File: src/rtl/tj_merger_pkg.sv
// rtl/tj_merger_pkg.sv - shared types and helpers for the tjmono data merger
//
// Purpose : arbiter state encoding, channel-tag width and a reference
//           round-robin pick function for up to 16 requesters.
// Ports   : none (package).
// Config  : the channel tag width is used by tj_data_merger when
//           MERGER_CH_TAG_EN is defined.
package tj_merger_pkg;

  typedef enum logic {
    ARB  = 1'b0,
    LOCK = 1'b1
  } state_t;

  localparam int TAG_W  = 4;
  localparam int MAX_CH = 16;

  // Scan last+1 .. last+n (mod n) and return the first requester found.
  // With no request the previous winner is returned unchanged.
  function automatic logic [3:0] rr_pick(input logic [MAX_CH-1:0] req,
                                         input logic [3:0]        last,
                                         input int                n);
    logic found;
    int   idx;
    rr_pick = last;
    found   = 1'b0;
    for (int i = 1; i <= MAX_CH; i++) begin
      idx = (int'(last) + i) % ((n < 1) ? 1 : n);
      if (!found && (i <= n) && req[idx[3:0]]) begin
        rr_pick = idx[3:0];
        found   = 1'b1;
      end
    end
  endfunction

endpackage

File: src/rtl/tj_data_merger_rr_pick_n.sv
// rtl/tj_data_merger_rr_pick_n.sv - combinational round-robin picker
//
// Purpose : rotate the request vector so last+1 sits at bit 0, priority
//           encode the lowest set bit, then rotate the index back.
// Ports   : req  in  N   request per channel
//           last in  IW  previous winner (always < N)
//           pick out IW  selected channel (== last when nothing requests)
//           any  out 1   at least one request present
module rr_pick_n #(
  parameter int N  = 2,
  parameter int IW = 1
) (
  input  logic [N-1:0]  req,
  input  logic [IW-1:0] last,
  output logic [IW-1:0] pick,
  output logic          any
);

  localparam int IW1 = IW + 1;

  logic [N-1:0]   rot;
  logic [IW-1:0]  pe;
  logic [IW1-1:0] idx;

  always_comb begin
    rot  = '0;
    pe   = '0;
    idx  = '0;
    any  = 1'b0;
    pick = last;

    // Rotate: rot[i] = req[(last + 1 + i) mod N]; the sum stays below 2N,
    // so one conditional subtract is enough for the wrap.
    for (int i = 0; i < N; i++) begin
      idx = {1'b0, last} + IW1'(i + 1);
      if (idx >= IW1'(N)) idx = idx - IW1'(N);
      for (int j = 0; j < N; j++) begin
        if (idx == IW1'(j)) rot[i] = req[j];
      end
    end

    for (int i = 0; i < N; i++) begin
      if (!any && rot[i]) begin
        any = 1'b1;
        pe  = IW'(i);
      end
    end

    // Unrotate the encoded position back to a channel index.
    idx = {1'b0, last} + IW1'(1) + {1'b0, pe};
    if (idx >= IW1'(N)) idx = idx - IW1'(N);
    if (any) pick = idx[IW-1:0];
  end

endmodule

File: src/rtl/tj_data_merger.sv
// rtl/tj_data_merger.sv - N-channel round-robin merger into the SRAM FIFO write port
//
// Purpose : pops first-word-fall-through receiver FIFOs round-robin, with a
//           per-channel burst lock (HOLD_REQ, capped at MAX_BURST words) and
//           one output register stage; sustains one word per clock.
// Ports   : CLK         in  1          merger clock
//           RST_N       in  1          asynchronous active-low reset
//           FIFO_EMPTY  in  N_CH       per-channel empty flag
//           FIFO_DATA   in  N_CH*DATA_W per-channel head word, channel i at [i*DATA_W +: DATA_W]
//           FIFO_READ   out N_CH       one-hot pop strobe
//           HOLD_REQ    in  N_CH       per-channel burst lock request
//           READY_IN    in  1          sink accepts DATA_OUT
//           WRITE_OUT   out 1          DATA_OUT valid
//           DATA_OUT    out DATA_W     merged word
//           GRANT_ID    out 4          channel of the word in DATA_OUT
//           LOCKED      out 1          burst lock active
// Config  : MERGER_CH_TAG_EN - when defined, the top TAG_W bits of each
//           loaded word are replaced by the source channel index.
module tj_data_merger
  import tj_merger_pkg::*;
#(
  parameter int N_CH      = 2,
  parameter int DATA_W    = 32,
  parameter int MAX_BURST = 16,
  parameter int CNT_W     = 5
) (
  input  logic                   CLK,
  input  logic                   RST_N,
  input  logic [N_CH-1:0]        FIFO_EMPTY,
  input  logic [N_CH*DATA_W-1:0] FIFO_DATA,
  output logic [N_CH-1:0]        FIFO_READ,
  input  logic [N_CH-1:0]        HOLD_REQ,
  input  logic                   READY_IN,
  output logic                   WRITE_OUT,
  output logic [DATA_W-1:0]      DATA_OUT,
  output logic [3:0]             GRANT_ID,
  output logic                   LOCKED
);

  localparam int IDX_W = (N_CH > 1) ? $clog2(N_CH) : 1;

  state_t             state_q, state_d;
  logic [IDX_W-1:0]   last_q, last_d;   // last winner; doubles as lock owner
  logic [CNT_W-1:0]   cnt_q, cnt_d, cnt_inc;

  logic               write_q;
  logic [DATA_W-1:0]  data_q;
  logic [3:0]         gid_q;

  logic [IDX_W-1:0]   arb_pick;
  logic               arb_any;
  logic [IDX_W-1:0]   sel;
  logic               sel_empty, sel_hold, sel_ok;
  logic [DATA_W-1:0]  sel_data, load_word;
  logic               free, pop;

  rr_pick_n #(
    .N  (N_CH),
    .IW (IDX_W)
  ) u_pick (
    .req  (~FIFO_EMPTY),
    .last (last_q),
    .pick (arb_pick),
    .any  (arb_any)
  );

  // Datapath select and pop strobe.
  always_comb begin
    free      = !write_q || READY_IN;
    sel       = (state_q == LOCK) ? last_q : arb_pick;
    sel_empty = 1'b1;
    sel_hold  = 1'b0;
    sel_data  = '0;
    for (int c = 0; c < N_CH; c++) begin
      if (sel == IDX_W'(c)) begin
        sel_empty = FIFO_EMPTY[c];
        sel_hold  = HOLD_REQ[c];
        sel_data  = FIFO_DATA[c*DATA_W +: DATA_W];
      end
    end
    sel_ok = (state_q == LOCK) ? !sel_empty : arb_any;
    // Gated by RST_N so nothing leaves the source FIFOs while in reset.
    pop = free && sel_ok && RST_N;

    FIFO_READ = '0;
    for (int c = 0; c < N_CH; c++) begin
      FIFO_READ[c] = pop && (sel == IDX_W'(c));
    end

`ifdef MERGER_CH_TAG_EN
    load_word = {TAG_W'(sel), sel_data[DATA_W-TAG_W-1:0]};
`else
    load_word = sel_data;
`endif
  end

  // Arbiter / burst-lock next state.
  always_comb begin
    state_d = state_q;
    last_d  = last_q;
    cnt_d   = cnt_q;
    cnt_inc = cnt_q + CNT_W'(1);
    case (state_q)
      ARB: begin
        if (pop) begin
          last_d = sel;
          cnt_d  = CNT_W'(1);
          if (sel_hold && (MAX_BURST > 1)) state_d = LOCK;
        end
      end
      LOCK: begin
        if (pop) cnt_d = cnt_inc;
        // Owner releases, or this pop fills the burst: back to arbitration
        // starting from owner+1 so other channels get their turn.
        if (!sel_hold || (pop && (cnt_inc == CNT_W'(MAX_BURST)))) begin
          state_d = ARB;
          cnt_d   = '0;
        end
      end
      default: state_d = ARB;
    endcase
  end

  always_ff @(posedge CLK or negedge RST_N) begin
    if (!RST_N) begin
      state_q <= ARB;
      last_q  <= IDX_W'(N_CH - 1);
      cnt_q   <= '0;
      write_q <= 1'b0;
      data_q  <= '0;
      gid_q   <= '0;
    end else begin
      state_q <= state_d;
      last_q  <= last_d;
      cnt_q   <= cnt_d;
      if (pop) begin
        write_q <= 1'b1;
        data_q  <= load_word;
        gid_q   <= 4'(sel);
      end else if (free) begin
        write_q <= 1'b0;
      end
    end
  end

  assign WRITE_OUT = write_q;
  assign DATA_OUT  = data_q;
  assign GRANT_ID  = gid_q;
  assign LOCKED    = (state_q == LOCK);

endmodule

File: config.mk
export PLATFORM = asap7
export DESIGN_NAME = tj_data_merger
export DESIGN_NICKNAME = d
export VERILOG_FILES = /design/src/rtl/tj_merger_pkg.sv /design/src/rtl/tj_data_merger_rr_pick_n.sv /design/src/rtl/tj_data_merger.sv
export SDC_FILE = /design/constraint.sdc
export NUM_CORES = 1
export LEC_CHECK = 0
export ABC_AREA = 0
export BUFFER_PORTS_ARGS = -buffer_cell BUFx2_ASAP7_75t_R
export CAP_MARGIN = 5
export CORE_UTILIZATION = 40
export CORNER = BC
export DETAILED_ROUTE_END_ITERATION = 8
export PLACE_DENSITY = 0.73
export SYNTH_ARGS = -nofsm -noshare
export SYNTH_HDL_FRONTEND = slang
export SYNTH_HIERARCHICAL = 1
export SYNTH_MINIMUM_KEEP_SIZE = 0
export SYNTH_SLANG_ARGS = --single-unit
File: constraint.sdc
# times in ps, capacitances in fF
create_clock -name CLK -period 227 [get_ports CLK]
set_input_delay 11.35 -clock CLK [delete_from_list [all_inputs] [get_ports CLK]]
set_output_delay 11.35 -clock CLK [all_outputs]
set_load 1 [all_outputs]
File: asap7_excerpts/config.mk
# From asap7/config.mk (excerpt)
# The design's config.mk overrides what is set with ?=.
export DONT_USE_CELLS          = *x1p*_ASAP7* *xp*_ASAP7*
export DONT_USE_CELLS          += SDF* ICG*
export IO_PLACER_H             ?= M4
export IO_PLACER_V             ?= M5
export MIN_ROUTING_LAYER       ?= M2
export MIN_CLK_ROUTING_LAYER   ?= M4
export MAX_ROUTING_LAYER       ?= M7
File: asap7_excerpts/tech.lef
# From asap7/lef/asap7_tech_1x_201209.lef (excerpt)
LAYER M1
  TYPE ROUTING ;
  DIRECTION VERTICAL ;
  PITCH 0.036 ;
  WIDTH 0.018 ;
END M1
LAYER M2
  TYPE ROUTING ;
  DIRECTION HORIZONTAL ;
  WIDTH 0.018 ;
  PITCH 0.045 0.036 ;
END M2
LAYER M3
  TYPE ROUTING ;
  DIRECTION VERTICAL ;
  PITCH 0.036 ;
  WIDTH 0.018 ;
END M3
LAYER M4
  TYPE ROUTING ;
  DIRECTION HORIZONTAL ;
  PITCH 0.048 ;
  WIDTH 0.024 ;
END M4
LAYER M5
  TYPE ROUTING ;
  DIRECTION VERTICAL ;
  PITCH 0.048 ;
  WIDTH 0.024 ;
END M5
LAYER M6
  TYPE ROUTING ;
  DIRECTION HORIZONTAL ;
  PITCH 0.064 ;
  WIDTH 0.032 ;
END M6
LAYER M7
  TYPE ROUTING ;
  DIRECTION VERTICAL ;
  PITCH 0.064 ;
  WIDTH 0.032 ;
  TYPE ROUTING ;
  DIRECTION VERTICAL ;
END M7
# From asap7/lef/asap7sc7p5t_28_R_1x_220121a.lef (excerpt)
SITE asap7sc7p5t
  CLASS CORE ;
  SIZE 0.054 BY 0.270 ;
END asap7sc7p5t
File: asap7_excerpts/setRC.tcl
# From asap7/setRC.tcl (excerpt)
# kohm/um and fF/um, for estimates until the routed wires are extracted.
set_layer_rc -layer M2 -resistance 4.62311E-02 -capacitance 1.84542E-01
set_layer_rc -layer M3 -resistance 3.63251E-02 -capacitance 1.53955E-01
set_layer_rc -layer M4 -resistance 2.03083E-02 -capacitance 1.89434E-01
set_layer_rc -layer M5 -resistance 1.93005E-02 -capacitance 1.71593E-01
set_layer_rc -layer M6 -resistance 1.18619E-02 -capacitance 1.76146E-01
set_layer_rc -layer M7 -resistance 1.25311E-02 -capacitance 1.47030E-01
set_wire_rc -signal -resistance 3.23151E-02 -capacitance 1.73323E-01
set_wire_rc -clock -resistance 5.13971E-02 -capacitance 1.44549E-01
File: asap7_excerpts/cells.lib
/* An excerpt, not the whole library; the values are those that the flow read. It holds, for a
   selection of cell families, the type with the most total area after synthesis. Some cells of the
   worst setup path after layout are included. Delay tables are given for some arcs of that path.
   Further tables are examples, with their first few index points only. All files have the units and
   conditions of the first. Other cells, attributes and tables are omitted. */
/* asap7/lib/NLDM/asap7sc7p5t_INVBUF_RVT_FF_nldm_220122.lib.gz */
library (asap7sc7p5t_INVBUF_RVT_FF_nldm_211120) {
  delay_model : table_lookup;
  capacitive_load_unit (1,ff);
  leakage_power_unit : "1pW";
  time_unit : "1ps";
  voltage_unit : "1V";
  nom_temperature : 0;
  nom_voltage : 0.77;
  operating_conditions (PVT_0P77V_0C) {
    process : 1;
    temperature : 0;
    voltage : 0.77;
  }
  lu_table_template (delay_template_7x7_x1) {
    variable_1 : input_net_transition;
    variable_2 : total_output_net_capacitance;
  }
  cell (BUFx3_ASAP7_75t_R) {
    area : 0.08748;
    pin (Y) {
      direction : output;
      function : "A";
      timing () {
        related_pin : "A";
        timing_sense : positive_unate;
        timing_type : combinational;
        cell_fall (delay_template_7x7_x1) {
          index_1 ("5, 10, 20, 40, 80, 160, 320");
          index_2 ("1.44, 2.88, 5.76, 11.52, 23.04, 46.08, 92.16");
          values ( \
            "12.1753, 13.7857, 16.5021, 21.2998, 30.376, 48.2728, 83.9723", \
            "13.7892, 15.4008, 18.1104, 22.91, 31.9999, 49.9048, 85.5989", \
            "16.8735, 18.4813, 21.196, 26.0084, 35.091, 52.977, 88.6855", \
            "21.4569, 23.1935, 26.0286, 30.9357, 40.0614, 57.9568, 93.6266", \
            "27.9178, 29.7985, 32.795, 37.8172, 47.0131, 64.9496, 100.498", \
            "36.7644, 38.8452, 42.1467, 47.4446, 56.6964, 74.5096, 110.114", \
            "49.6091, 51.953, 55.6697, 61.3955, 71.0156, 88.8578, 124.479" \
          );
        }
      }
    }
    pin (A) {
      direction : input;
      capacitance : 0.693513;
    }
  }
}
/* asap7/lib/NLDM/asap7sc7p5t_OA_RVT_FF_nldm_211120.lib.gz */
library (asap7sc7p5t_OA_RVT_FF_nldm_211120) {
  cell (OA21x2_ASAP7_75t_R) {
    area : 0.10206;
    leakage_power () {
      value : 118.393;
    }
    pin (Y) {
      direction : output;
      function : "(A1 * B) + (A2 * B)";
    }
    pin (A1) {
      direction : input;
      capacitance : 0.618357;
    }
    pin (A2) {
      direction : input;
      capacitance : 0.64849;
    }
    pin (B) {
      direction : input;
      capacitance : 0.636321;
    }
  }
}
/* asap7/lib/NLDM/asap7sc7p5t_SIMPLE_RVT_FF_nldm_211120.lib.gz */
library (asap7sc7p5t_SIMPLE_RVT_FF_nldm_250407) {
  power_lut_template (power_template_7x7) {
    variable_1 : input_transition_time;
    variable_2 : total_output_net_capacitance;
  }
  cell (AND3x1_ASAP7_75t_R) {
    area : 0.08748;
    cell_leakage_power : 64.4823;
    leakage_power () {
      value : 64.4823;
    }
    pin (Y) {
      direction : output;
      function : "(A * B * C)";
      internal_power () {
        related_pin : "C";
        rise_power (power_template_7x7) {
          index_1 ("5, 10, 20");
          index_2 ("0.72, 1.44, 2.88");
          values ( \
            "0.362125, 0.371959, 0.383826", \
            "0.351447, 0.361175, 0.373079", \
            "0.34154, 0.347904, 0.358508" \
          );
        }
      }
    }
    pin (A) {
      direction : input;
      capacitance : 0.653322;
    }
    pin (B) {
      direction : input;
      capacitance : 0.612447;
    }
    pin (C) {
      direction : input;
      capacitance : 0.645417;
    }
  }
  cell (OR3x1_ASAP7_75t_R) {
    area : 0.08748;
    cell_leakage_power : 72.8067;
    leakage_power () {
      value : 72.8067;
    }
    pin (Y) {
      direction : output;
      function : "(A) + (B) + (C)";
    }
    pin (A) {
      direction : input;
      capacitance : 0.653695;
    }
    pin (B) {
      direction : input;
      capacitance : 0.613187;
    }
    pin (C) {
      direction : input;
      capacitance : 0.646268;
    }
  }
}
/* asap7/lib/NLDM/asap7sc7p5t_SEQ_RVT_FF_nldm_220123.lib */
library (asap7sc7p5t_SEQ_RVT_FF_nldm_220123) {
  lu_table_template (delay_template_7x7) {
    variable_1 : input_net_transition;
    variable_2 : total_output_net_capacitance;
  }
  power_lut_template (passive_power_template_7x1) {
    variable_1 : input_transition_time;
  }
  cell (DFFASRHQNx1_ASAP7_75t_R) {
    area : 0.37908;
    leakage_power () {
      value : 190.671;
    }
    pin (QN) {
      direction : output;
      function : "IQN";
      timing () {
        related_pin : "CLK";
        timing_sense : non_unate;
        timing_type : rising_edge;
        cell_fall (delay_template_7x7) {
          index_1 ("5, 10, 20, 40, 80, 160, 320");
          index_2 ("0.72, 1.44, 2.88, 5.76, 11.52, 23.04, 46.08");
          values ( \
            "36.5224, 40.4407, 46.7566, 56.3899, 71.9257, 99.6584, 153.253", \
            "38.0546, 41.9779, 48.2945, 57.9249, 73.4601, 101.169, 154.744", \
            "40.8568, 44.7739, 51.0991, 60.73, 76.2625, 103.966, 157.508", \
            "45.0069, 48.9207, 55.2367, 64.8754, 80.4174, 108.155, 161.747", \
            "50.5199, 54.4289, 60.7485, 70.3828, 85.9414, 113.695, 167.257", \
            "57.7569, 61.6462, 67.9493, 77.5765, 93.1119, 120.851, 174.49", \
            "66.8251, 70.6945, 76.9778, 86.5942, 102.135, 129.85, 183.41" \
          );
        }
      }
    }
    pin (CLK) {
      direction : input;
      capacitance : 0.503152;
      internal_power () {
        when : "(!D * !RESETN * !SETN * !QN)";
        rise_power (passive_power_template_7x1) {
          index_1 ("5, 10");
          values ( \
            "0.3345, 0.32966" \
          );
        }
      }
    }
    pin (D) {
      direction : input;
      capacitance : 0.623429;
    }
    pin (RESETN) {
      direction : input;
      capacitance : 0.802909;
    }
    pin (SETN) {
      direction : input;
      capacitance : 1.16446;
    }
    ff (IQN,IQNN) {
      clear : "!SETN";
      clocked_on : "CLK";
      next_state : "!D";
      preset : "!RESETN";
    }
  }
}
Use of the excerpt's cells after synthesis
- cells by type (cell ; number ; total area (um^2)):
    DFFASRHQNx1 ; 41 ; 15.542
    AND3x1 ; 38 ; 3.324
    OA21x2 ; 32 ; 3.266
    OR3x1 ; 37 ; 3.237
    BUFx3 ; 5 ; 0.437
    other types (23) ; 135 ; 10.848
    total ; 288 ; 36.654

Worst setup path after layout, arc by arc
With extracted wires. A load is pins plus wire; the timer also models wire resistance, so a delay can differ from the table's value at that load.
- path kind: reg-to-output
- clock arrival at the launching flip-flop: 39.7 ps
- arcs (cell ; arc ; transitions ; input wire delay (ps) ; input transition (ps) ; fanout ; load capacitance (fF) ; arc delay (ps) ; arrival at the output (ps)):
    DFFASRHQNx1 ; CLK->QN ; rise->fall ; 0.0 ; 28.0 ; 2 ; 2.22 ; 49.8 ; 89.5
    BUFx3 ; A->Y ; fall->fall ; 0.1 ; 23.8 ; 3 ; 2.14 ; 18.5 ; 108.1
    OR2x2 ; B->Y ; fall->fall ; 0.1 ; 7.5 ; 2 ; 3.72 ; 20.5 ; 128.8
    OA221x2 ; B2->Y ; fall->fall ; 0.2 ; 14.4 ; 6 ; 6.38 ; 33.2 ; 162.1
    NAND2x2 ; B->Y ; fall->rise ; 0.9 ; 23.3 ; 4 ; 5.04 ; 16.8 ; 179.9
    NOR2x2 ; B->Y ; rise->fall ; 0.9 ; 22.9 ; 2 ; 1.88 ; 10.1 ; 190.9
    BUFx2 ; A->Y ; fall->fall ; 0.1 ; 11.0 ; 1 ; 1.10 ; 14.8 ; 205.8
- data arrival time: 205.9 ps
- data required time: 215.6 ps
- setup slack: 9.8 ps

==> results by group <==
Floorplanning
  • Core ar.: 89.8 um2
  • Top-Level Pins: 111
  • Die extent in y: 11.6 um
  • Initial core utilization: 0.408
  • Die area: 134 um2
  • Row Count: 35
  • Die width: 11.6 um

Logic synthesis
  • Synth cell count leaders: 43 x INVx1, 41 x DFFASRHQNx1, 38 x AND3x1
  • Yosys warns: 33
  • Async SR Flop Fraction: 1.00
  • Post-Syn Area: 36.7 um2
  • Post-Syn Area per Cell: 0.127 um2
  • Cells after synthesis: 288
  • Synth area leader: DFFASRHQNx1
  • Distinct cells, synth: 28
  • Seq cells post-synth: 41
  • Area share of the largest cell type after synthesis: 0.424
  • Synth area leaders: DFFASRHQNx1 42%, AND3x1 9.1%, OA21x2 8.9%
  • Predominant post-synthesis flop cell: DFFASRHQNx1
  • Count leader, synth: INVx1
  • Register area share after synthesis: 0.424

Place
  • Post-Place Cells: 497
  • Post-DP HPWL: 674 um
  • Pre-CTS setup slack: 19.0 ps
  • Routability Congestion: 0.550
  • PortBufs: 107

Timing
  • Max-slew violations: 0
  • Worst Clk Skew: 3.59 ps
  • Crit path time final: 217 ps
  • RSZ-0062 raised after global routing: false
  • Slew headroom: 0.654
  • Min Hold Slack: -2.28 ps
  • Tightest Pin Transition: 111 ps
  • Final Cycle Share: 0.957
  • Endpoints failing setup: 0
  • Setup_tns: 0 ps
  • Hold Violations, Final: 1
  • Final worst slack: 9.77 ps
  • Fmax: 4600 MHz

Detailed routing
  • DR vias: 3091
  • DR pass1 iterations: 2
  • Post-DR wirelength/cell: 1.71 um
  • M2 WL: 313 um
  • Drt via density: 5.98
  • DR WL M3: 407 um
  • Detail Route Antenna Nets: 0
  • M4 routed WL: 73 um
  • Drt total wl: 883 um
  • DR iter-0 viols: 18
  • Top sig layer: M5
  • DRC violations left: 0

Global route
  • Gr usage total: 0.0808
  • First-pass GRT wire length: 1410 um
  • Vias in the first global route: 3082
  • GRT Residual Overflow: 0
  • Largest net degree at the start of global routing: 42

Critical path
  • Startpoint Class: register
  • Buf+Inv Stages, Crit Path: 2
  • CP cell instances: BUFx3 -> OR2x2 -> OA221x2 -> NAND2x2 -> NOR2x2 -> BUFx2
  • FF-to-FF End: DATA_OUT[1]
  • Reg2reg path depth: 8
  • CP Capture Type: primary output
  • Crit Path Class: register to primary output
  • Highest-delay cell along the critical path: DFFASRHQNx1
  • Max FO, Critical Path: 6
  • WP data arrival: 206 ps
  • Largest delay share family, worst path: flip-flops
  • Req. time, crit path: 216 ps
  • Worst R2R Setup Slack: 10 ps
  • Slowest stage delay, CP: 50 ps
  • R2R Path Start: last_q

Power and ir drop
  • Static leakage: 27.2 nW
  • VDD IR-drop max: 8.37 mV
  • PD cells: 32200 mW/mm2

Clock tree
  • CTS Buf Count: 5
  • Max clock buf depth: 2
  • CTS sink count: 41
  • Clock slew at reported path FFs: 28 ps
  • Root buffer cell: BUFx2
  • CTS tree: built
  • CTS HTree Levels: 2
  • Worst-skew pair later-pin latency: 40 ps

Hold path
  • Type of the worst min-delay path: primary input to asynchronous set/reset pin

Layout
  • N_diodes: 0
  • Fin cells: 517
  • P&R area growth vs syn: 35.3%
  • Proportion of layout cells with a drive suffix above 1: 0.501
  • Final nets: 517

Outcome
  • Status: finished, violations left
  • Violated checks: negative hold slack

Run
  • Max capacitance violation total: 0
registers in the layout, summed over array words and instances (netlist names):
name	cells
GRANT_ID	1
LOCKED	1
last_q	1
DATA_OUT	32
cnt_q	5
WRITE_OUT	1
how the worst max path moves through the flow:
stage          startpoint      endpoint  slack, ps  cells after the start
3_5_place_dp       LOCKED  DATA_OUT[13]         19                      6
5_1_grt            last_q  FIFO_READ[0]          1                      9
6_report           last_q  FIFO_READ[0]         10                      6
4_1_cts            last_q  FIFO_READ[0]          1                      7
2_1_floorplan      last_q      cnt_q[2]          5                     10
3_3_place_gp       LOCKED   DATA_OUT[2]         21                      7
worst min-delay path: cells and delay by family:
kind	cells	cell delay, ps
buf+inv	3	56
where the power goes:
part / total [mW] / leakage, nW / internal [mW] / switching (mW)
Sequential: 0.507 / 4.89 / 0.456 / 0.0510
Clock: 0.150 / 0.484 / 0.0553 / 0.0951
Combinational: 0.942 / 21.9 / 0.513 / 0.429
Total: 1.60 / 27.2 / 1.02 / 0.575
layout by cell type, fill, tap and decap left out, types with 2 or more instances in the layout:
cell | netlist | routed
INVx2 | 2 | 3
NOR2x1 | 3 | 3
AOI21x1 | 2 | 2
NAND2x1 | 5 | 4
DFFASRHQNx1 | 41 | 41
TIEHIx1 | 1 | 41
AOI211x1 | 2 | 2
BUFx2 | 14 | 117
INVx1 | 43 | 42
OAI21x1 | 2 | 2
BUFx6f | 3 | 3
OR3x1 | 37 | 37
NAND2x2 | 3 | 4
OR2x2 | 3 | 3
BUFx3 | 5 | 15
OA21x2 | 32 | 32
AO21x1 | 6 | 6
AND2x2 | 34 | 34
TIELOx1 | 1 | 3
OA211x2 | 4 | 4
AND3x1 | 38 | 38
metal layers:
metal,GRT usage,vias up
M7,0,-
M6,0,0
M5,0.0520,0
M4,0.0226,83
M3,0.156,196
M2,0.169,1606
M1,-,1206
per-stage QoR:
| stage | instance area, um2 | power (mW) | utilization |
|---|---|---|---|
| after floorplan | 38.5 | 1.18 | - |
| after global placement | 47.7 | 1.40 | 0.531 |
| after detailed placement | 47.7 | 1.41 | 0.531 |
| after CTS | 49.3 | 1.59 | 0.549 |
| after global routing | 49.6 | 1.66 | 0.552 |
| final | 49.6 | 1.60 | 0.552 |
what timing repair did:
action,CTS,global route
endpoints found under the setup margin,1,1
resized for setup,4,2
hold buffers,5,0
pin swaps,3,1
endpoints found under the hold margin,42,0
setup buffers,6,2
kinds of logic (layout without fill, tap and decap cells):
logic type	after synthesis	after routing	share of synthesized area
other	2	44	0.00239
buffers and inverters	67	184	0.106
AOI/OAI and AO/OA	52	52	0.158
and+or+nand+nor	126	126	0.309
DFF	41	41	0.424
cell type report:
class	count	area [um2]
fill	522	40.2
multi-input combinational	178	17.2
sequential	41	15.5
timing repair buffer	131	10.2
tap	70	2.04
inverter	45	2.01
tie	44	1.92
clock buffer	6	0.539
clock inverter	2	0.160
Note: power is estimated with default switching activity, not from simulation.
